### src/rtl/top.sv
// Registered barrel rotator: OUT loads IN rotated left by SHIFT on each clock.
// The rotate network has one stage per SHIFT bit; only the final result is registered.
module top #(
    parameter int WIDTH   = 8,
    parameter int SHIFT_W = 3
) (
    input  logic               clk,
    input  logic               rst_n,
    input  logic [WIDTH-1:0]   IN,
    input  logic [SHIFT_W-1:0] SHIFT,
    output logic [WIDTH-1:0]   OUT
);

    logic [WIDTH-1:0] out_d;
    logic [WIDTH-1:0] out_q;

    // Upper half of the doubled word shifted left is the circular rotate by 2^k.
    function automatic logic [WIDTH-1:0] rot_pow2(input logic [WIDTH-1:0] x, input int k);
        logic [2*WIDTH-1:0] dbl;
        dbl = {x, x} << (1 << k);
        return dbl[2*WIDTH-1:WIDTH];
    endfunction

    always_comb begin
        out_d = IN;
        for (int k = 0; k < SHIFT_W; k++) begin
            if (SHIFT[k]) begin
                out_d = rot_pow2(out_d, k);
            end
        end
    end

    always_ff @(posedge clk or negedge rst_n) begin
        if (!rst_n) begin
            out_q <= '0;
        end else begin
            out_q <= out_d;
        end
    end

    assign OUT = out_q;

endmodule

### config.mk
export PLATFORM = ihp-sg13g2
export DESIGN_NAME = top
export DESIGN_NICKNAME = d
export VERILOG_FILES = /design/src/rtl/top.sv
export SDC_FILE = /design/constraint.sdc
export NUM_CORES = 1
export LEC_CHECK = 0
export ABC_AREA = 1
export BUFFER_PORTS_ARGS = -buffer_cell sg13g2_buf_2
export CORE_AREA = 24 24 87 90
export CTS_CLUSTER_DIAMETER = 80
export CTS_CLUSTER_SIZE = 5
export DETAILED_ROUTE_END_ITERATION = 8
export DIE_AREA = 0 0 111 114
export PLACE_DENSITY_LB_ADDON = 0.2
export SETUP_SLACK_MARGIN = 0.5
export SLEW_MARGIN = 20
export SYNTH_ARGS = -nofsm -noshare
export SYNTH_HDL_FRONTEND = slang
export SYNTH_SLANG_ARGS = --single-unit
### constraint.sdc
create_clock -name clk -period 1.8 [get_ports clk]
set_clock_uncertainty 0.1 [all_clocks]
set_input_delay 0.27 -clock clk [delete_from_list [all_inputs] [get_ports clk]]
set_output_delay 0.27 -clock clk [all_outputs]
set_load 0.005 [all_outputs]
## After elaboration in Yosys (flattened, before gate mapping)

Cells that the tools add are included.

- Word-level logic and storage cells: 4
- Output and inout bits: 8
- Input port bits: 13
- Bits in registers: 8

- Muxes and demuxes: 3

Operators with widths:

| cell | count |
|---|---|
| 8-bit two-way mux | 3 |

## Depth between registers and ports, before layout

Gate-level depths: netlist of run 1.

- Word-level depth: 3
- Depth in mapped cells: 6
- Mapped depth without buffers: 5

## Worst setup path before layout of run 1

No wires, ideal clock.

- Path type: input port to flip-flop
- Start point: input SHIFT[1]
- End point: register out_q[2], in the netlist OUT[2]
- Setup time: 0.120 ns
- Cell stages on the path: 5
- Required time: 1.580 ns
- Path slack: 1.009 ns
- Arrival time: 0.571 ns
- Path through: buf_4 > inv_4 > nand3_1 > nand3_1 > nand2_1

- Cells in the longest elaborated chain, start to end: 2

RTL lines:

| item | RTL line | source |
|---|---|---|
| from (decl) | 10 | `input logic [SHIFT_W-1:0] SHIFT,` |
| 8-bit two-way mux (2 in a row) | 27 | `if (SHIFT[k]) begin` |
| net out_d[2] | 14 | `logic [WIDTH-1:0] out_d;` |
| to (signal assigned) | 37 | `out_q <= out_d;` |
| to (decl) | 15 | `logic [WIDTH-1:0] out_q;` |

The timed path passes the listed nets, and every way through them passes these cells.

## Final worst setup path of run 1

- Start point: input SHIFT[0]
- End point: register out_q[6], in the netlist OUT[6]

- Cells in the longest elaborated chain, start to end: 3

RTL lines:

| item | RTL line |
|---|---|
| 8-bit two-way mux (3 in a row) | 27 |
| net out_d[6] | 14 |

The timed path passes the listed nets, and every way through them passes these cells.

==> results_dict.tcl, run 1 <==
set metrics [dict create \
    status "finished clean" \
    yosys_register_bits 8 \
    wl_metal4_microns 21 \
    cts-resized-gates 0 \
    core_sq_um 3803 \
    end_kind "flop" \
    overflow 0 \
    yosys-top-cells-count "nand3_1 (32), nand2_1 (16), dfrbpq_1 (8), nand2_2 (8)" \
    yosysWarningCount 1 \
    min_period_ns 0.9346 \
    taps 0 \
    diodes 0 \
    hold_viol_final 0 \
    ys_seq_area_frac 0.3956 \
    antenna_found_initial 0 \
    pin_count 21 \
    clock-sinks 8 \
    cts_inserted_buffers 3 \
    tns_ns 0 \
    period_share 0.5192 \
    drive_gt1_frac 0.3656 \
    viasPerCell 5.645 \
    synth_top_area_frac 0.3956 \
    worstPathArrival_ns 0.87 \
    vias 525 \
    drtIter0Drc 39 \
    syn_area_sq_um 990.7 \
    largest_reg_flops 8 \
    grt_pass1_vias 591 \
    rsz0062_at_grt "no" \
    syn_avg_cell_area_sq_um 14.15 \
    ys_types 10 \
    post-cts-setup-buffer-count 0 \
    port_buffers 20 \
    first_pass_iters 4 \
    max_slew_margin 0.9180 \
    die_w_microns 111 \
    grt_use_total 0.02408 \
    cp-startpoint "SHIFT[0]" \
    die_area_sq_um 12650 \
    dr_wl_metal3_microns 1246 \
    worstHoldPathType "input port to async pin" \
    path_clk_slew_ns 0.04 \
    slew_viol_final 0 \
    timing.max_cap.violations 0 \
    hpwl_microns 1878 \
    synth.most_common_cell "nand3_1" \
    place_area_sq_um 1125 \
    grt_max_degree 9 \
    syn_to_final_growth_pct 16.30 \
    gp_congestion 0.5159 \
    required_ns 1.73 \
    final_util 0.3030 \
    synthCells 70 \
    stdcell_area_sq_um 1152 \
    num_rows 16 \
    drcViolationCount 0 \
    criticalPathCategory "input port to flop" \
    nets 108 \
    initial_utilization 0.2605 \
    powerDensity_nw_per_um2 347.1 \
    cts-hold-fix-buffers 0 \
    die_h_microns 114 \
    syn_nets 83 \
    vdd_drop_max_mv 0.4898 \
    fanout_violations 0 \
    yosys-top-cells-area "dfrbpq_1 (40%), nand3_1 (29%), nand2_1 (12%)" \
    yosysTopAreaCell "dfrbpq_1" \
    startpoint_type "input port" \
    grt_pass1_wl_microns 3276 \
    fmax_ghz 1.070 \
    cp_max_fo 8 \
    cts_buffer_depth 2 \
    ant_nets 0 \
    drt_wl_total_microns 2120 \
    h-tree-depth 1 \
    avgRoutedWirePerCell_microns 22.80 \
    setup_viol_count_final 0 \
    cts-root-buf "buf_2" \
    leakagePower_nw 168.5 \
    metal2_length_microns 853 \
    cts_tree "done" \
    worstMarginPinSlew_ns 0.2057 \
    synthFlopType "dfrbpq_1" \
]
-- critical path: stages --
cell and delay (ns):
buf_2 0.06, buf_1 0.19, inv_8 0.07, nand2_2 0.04, nand3_1 0.11, nand3_1 0.07
nand2_1 0.05
-- final cells by class --
class	count	area (sq um)
Multi-Input combinational cell	56	493.5
Timing Repair Buffer	23	203.2
Fill cell	277	2651
Sequential cell	8	391.9
Clock buffer	3	27.22
Inverter	3	36.29
-- where the power goes --
group          internal, mW  switching [mW]
clock                0.0328          0.0317
combinational        0.0327          0.0412
sequential            0.259         0.00242
-- cell families (layout without fill, tap and decap cells) --
| group | after synthesis | after routing | share of synthesized area |
|---|---|---|---|
| AND/OR/NAND/NOR | 56 | 56 | 0.4982 |
| flip-flops | 8 | 8 | 0.3956 |
| buffers and inverters | 6 | 29 | 0.1062 |
-- through the flow --
stage / hold WS [ns] / worst slack [ns] / std cells / power [mW]
after global placement: 0.3938 / 0.7195 / 90 / 0.3389
after floorplan: 0.2670 / 1.009 / 70 / 0.3077
after CTS: 0.2729 / 0.8668 / 93 / 0.4035
final: 0.2703 / 0.8654 / 93 / 0.3999
after detailed placement: 0.3941 / 0.7083 / 90 / 0.3397
after global routing: 0.2702 / 0.7690 / 93 / 0.4208
-- cells in the final DEF, fill, tap and decap left out --
cell type  count
nand3_1       32
nand2_2        8
dfrbpq_1       8
buf_2         23
inv_2          1
inv_4          1
inv_8          1
buf_1          3
nand2_1       16
-- worst max path at each step --
stage | depth (start not counted) | to
after floorplan | 5 | OUT[2]
after global placement | 7 | OUT[1]
after detailed placement | 7 | OUT[5]
after CTS | 7 | OUT[5]
after global routing | 6 | OUT[0]
final | 7 | OUT[6]
-- layer usage --
metal   global-route usage  share of wire  up-vias
Metal1                   -              -      291
Metal2             0.04705           0.40      225
Metal4                   0         0.0099        0
Metal3             0.04859           0.59        9
Metal5                   0              0        -
No activity file was read; power rests on OpenSTA's default activity.
==> run 2: changes to the inputs <==
==> constraint.sdc (replaced) <==
create_clock -name clk -period 0.8 [get_ports clk]
set_clock_uncertainty 0.1 [all_clocks]
set_input_delay 0.12 -clock clk [delete_from_list [all_inputs] [get_ports clk]]
set_output_delay 0.12 -clock clk [all_outputs]
set_load 0.005 [all_outputs]
==> run 2 against run 1 <==
  * Combinational power grew to 2.8 times the previous value
  * Sequential cell count unchanged
  * Power up 140%
  * First-iteration DRC count is 26% higher
  * Clock power up 130%
  * Die area unchanged
  * Worst setup slack got worse by 0.68 ns
  * Clock-buffer cell count unchanged
  * Via count increased by 2.9%
  * Final cell count rose by 1.1%
  * Critical path depth shrank 6
  * Largest cell class unchanged
  * Largest power group unchanged
==> results_dict.tcl, run 2 (synthesis gave the netlist of run 1 again) <==
set metrics [dict create \
    avgRoutedWirePerCell_microns 24.24 \
    pre_cts_slack_ns -0.004090 \
    gp_congestion 0.5214 \
    cts-root-buf "buf_2" \
    largest_reg_flops 8 \
    required_ns 0.58 \
    crit_family "flip-flops" \
    clock-sinks 8 \
    first_pass_iters 4 \
    syn_to_final_growth_pct 33.15 \
    setup_viol_count_final 0 \
    hold_viol_final 0 \
    highest_layer "Metal4" \
    hpwl_microns 1917 \
    critical-path-slowest-cell "dfrbpq_1" \
    power_frac_seq 0.622 \
    ant_nets 0 \
    port_buffers 20 \
    period_share 0.7669 \
    combPwrFrac 0.219 \
    crit_chain "buf_2" \
    pin_count 21 \
    instances_no_fill 94 \
    status "finished clean" \
    drt_wl_total_microns 2279 \
    diodes 0 \
    max_slew_margin 0.9590 \
    viasPerCell 5.745 \
    vias 540 \
    setup_ws_ns 0.1865 \
    grt_use_total 0.02514 \
    mostFrequentLayoutCells "nand3_1 (32), buf_2 (21), nand2_2 (14)" \
    leakagePower_nw 163.1 \
    worstMarginPinSlew_ns 0.1028 \
    grt_max_degree 9 \
    final_common_cell "nand3_1" \
    drive_gt1_frac 0.4574 \
    die_h_microns 114 \
    fanout_violations 0 \
    powerDensity_nw_per_um2 715.9 \
    drcViolationCount 0 \
    cts_inserted_buffers 3 \
    overflow 0 \
    crit_path_max_incr_delay_ns 0.18 \
    fmax_ghz 1.630 \
    num_rows 16 \
    drtIter0Drc 49 \
    clkPwrFrac 0.159 \
    dr_wl_metal3_microns 1136 \
    taps 0 \
    initial_utilization 0.2605 \
    startpoint_type "flop" \
    grt_pass1_vias 564 \
    wl_metal4_microns 13 \
    cts_tree "done" \
    slew_viol_final 0 \
    swShare 0.1938 \
    timing.max_cap.violations 0 \
    die_w_microns 111 \
    cp-startpoint "OUT[4]" \
    core_sq_um 3803 \
    vdd_drop_max_mv 2.291 \
    p_int_uw 761.2 \
    cts_buffer_depth 2 \
    antenna_found_initial 0 \
    switchingPower_uw 183.0 \
    metal2_length_microns 1129 \
    path_clk_slew_ns 0.04 \
    rsz0062_at_grt "yes" \
    dp.cells 91 \
    nets 109 \
    grt_pass1_wl_microns 3405 \
    post-cts-setup-buffer-count 0 \
    h-tree-depth 1 \
    cp_num_buf_inv 1 \
    criticalPathCategory "flop to output pin" \
    cp_max_fo 1 \
    worstHoldPathType "input port to async pin" \
    die_area_sq_um 12650 \
    end_kind "output pin" \
    min_period_ns 0.6135 \
    worstPathArrival_ns 0.39 \
    cts-hold-fix-buffers 0 \
]
-- run 2: cell count changes in the layout (fill, tap and decap cells not counted), moves of 2 or more --
cell / change
nand2_2: +6
buf_16: +2
buf_2: -2
nand2_1: -6
buf_1: -2
buf_8: +3
-- run 2: per-layer routing --
| layer | global-route usage | up-vias |
|---|---|---|
| Metal5 | 0 | - |
| Metal3 | 0.04348 | 6 |
| Metal4 | 0 | 0 |
| Metal2 | 0.05901 | 239 |
| Metal1 | - | 295 |
-- run 2: worst max path at each step --
stage	end	cells after the start
after floorplan	OUT[0]	6
after global placement	OUT[1]	7
after detailed placement	OUT[4]	6
after CTS	OUT[4]	1
after global routing	OUT[6]	1
final	OUT[4]	1
-- run 2: timing repair --
item	in CTS	in global routing
gates resized for setup	11	2
pin swaps	15	12
setup endpoints to repair	24	16
-- run 2: area by class of cell --
type | count | area (sq um)
inverter | 3 | 52.62
multi-input combinational | 56 | 515.3
fill | 261 | 2484
sequential | 8 | 391.9
timing repair buffer | 24 | 332.0
clock buffer | 3 | 27.22
-- run 2: power groups by stage --
stage | clock [mW] | combinational [mW] | sequential [mW]
final | 0.150 | 0.207 | 0.588
after global routing | 0.171 | 0.228 | 0.589
after CTS | 0.154 | 0.207 | 0.588
after detailed placement | 0 | 0.183 | 0.594
after global placement | 0 | 0.184 | 0.593
after floorplan | 0 | 0.0988 | 0.596
-- run 2: through the flow --
step / setup TNS [ns] / power (mW) / utilization / instance area [sq um] / hold slack [ns]
after global placement: 0 / 0.7771 / 0.3106 / 1181 / 0.2439
final: 0 / 0.9444 / 0.3469 / 1319 / 0.04435
after global routing: 0 / 0.9877 / 0.3469 / 1319 / 0.02990
after floorplan: 0 / 0.6952 / - / 1007 / 0.1170
after detailed placement: -0.004090 / 0.7765 / 0.3106 / 1181 / 0.2450
after CTS: 0 / 0.9497 / 0.3449 / 1312 / 0.04304
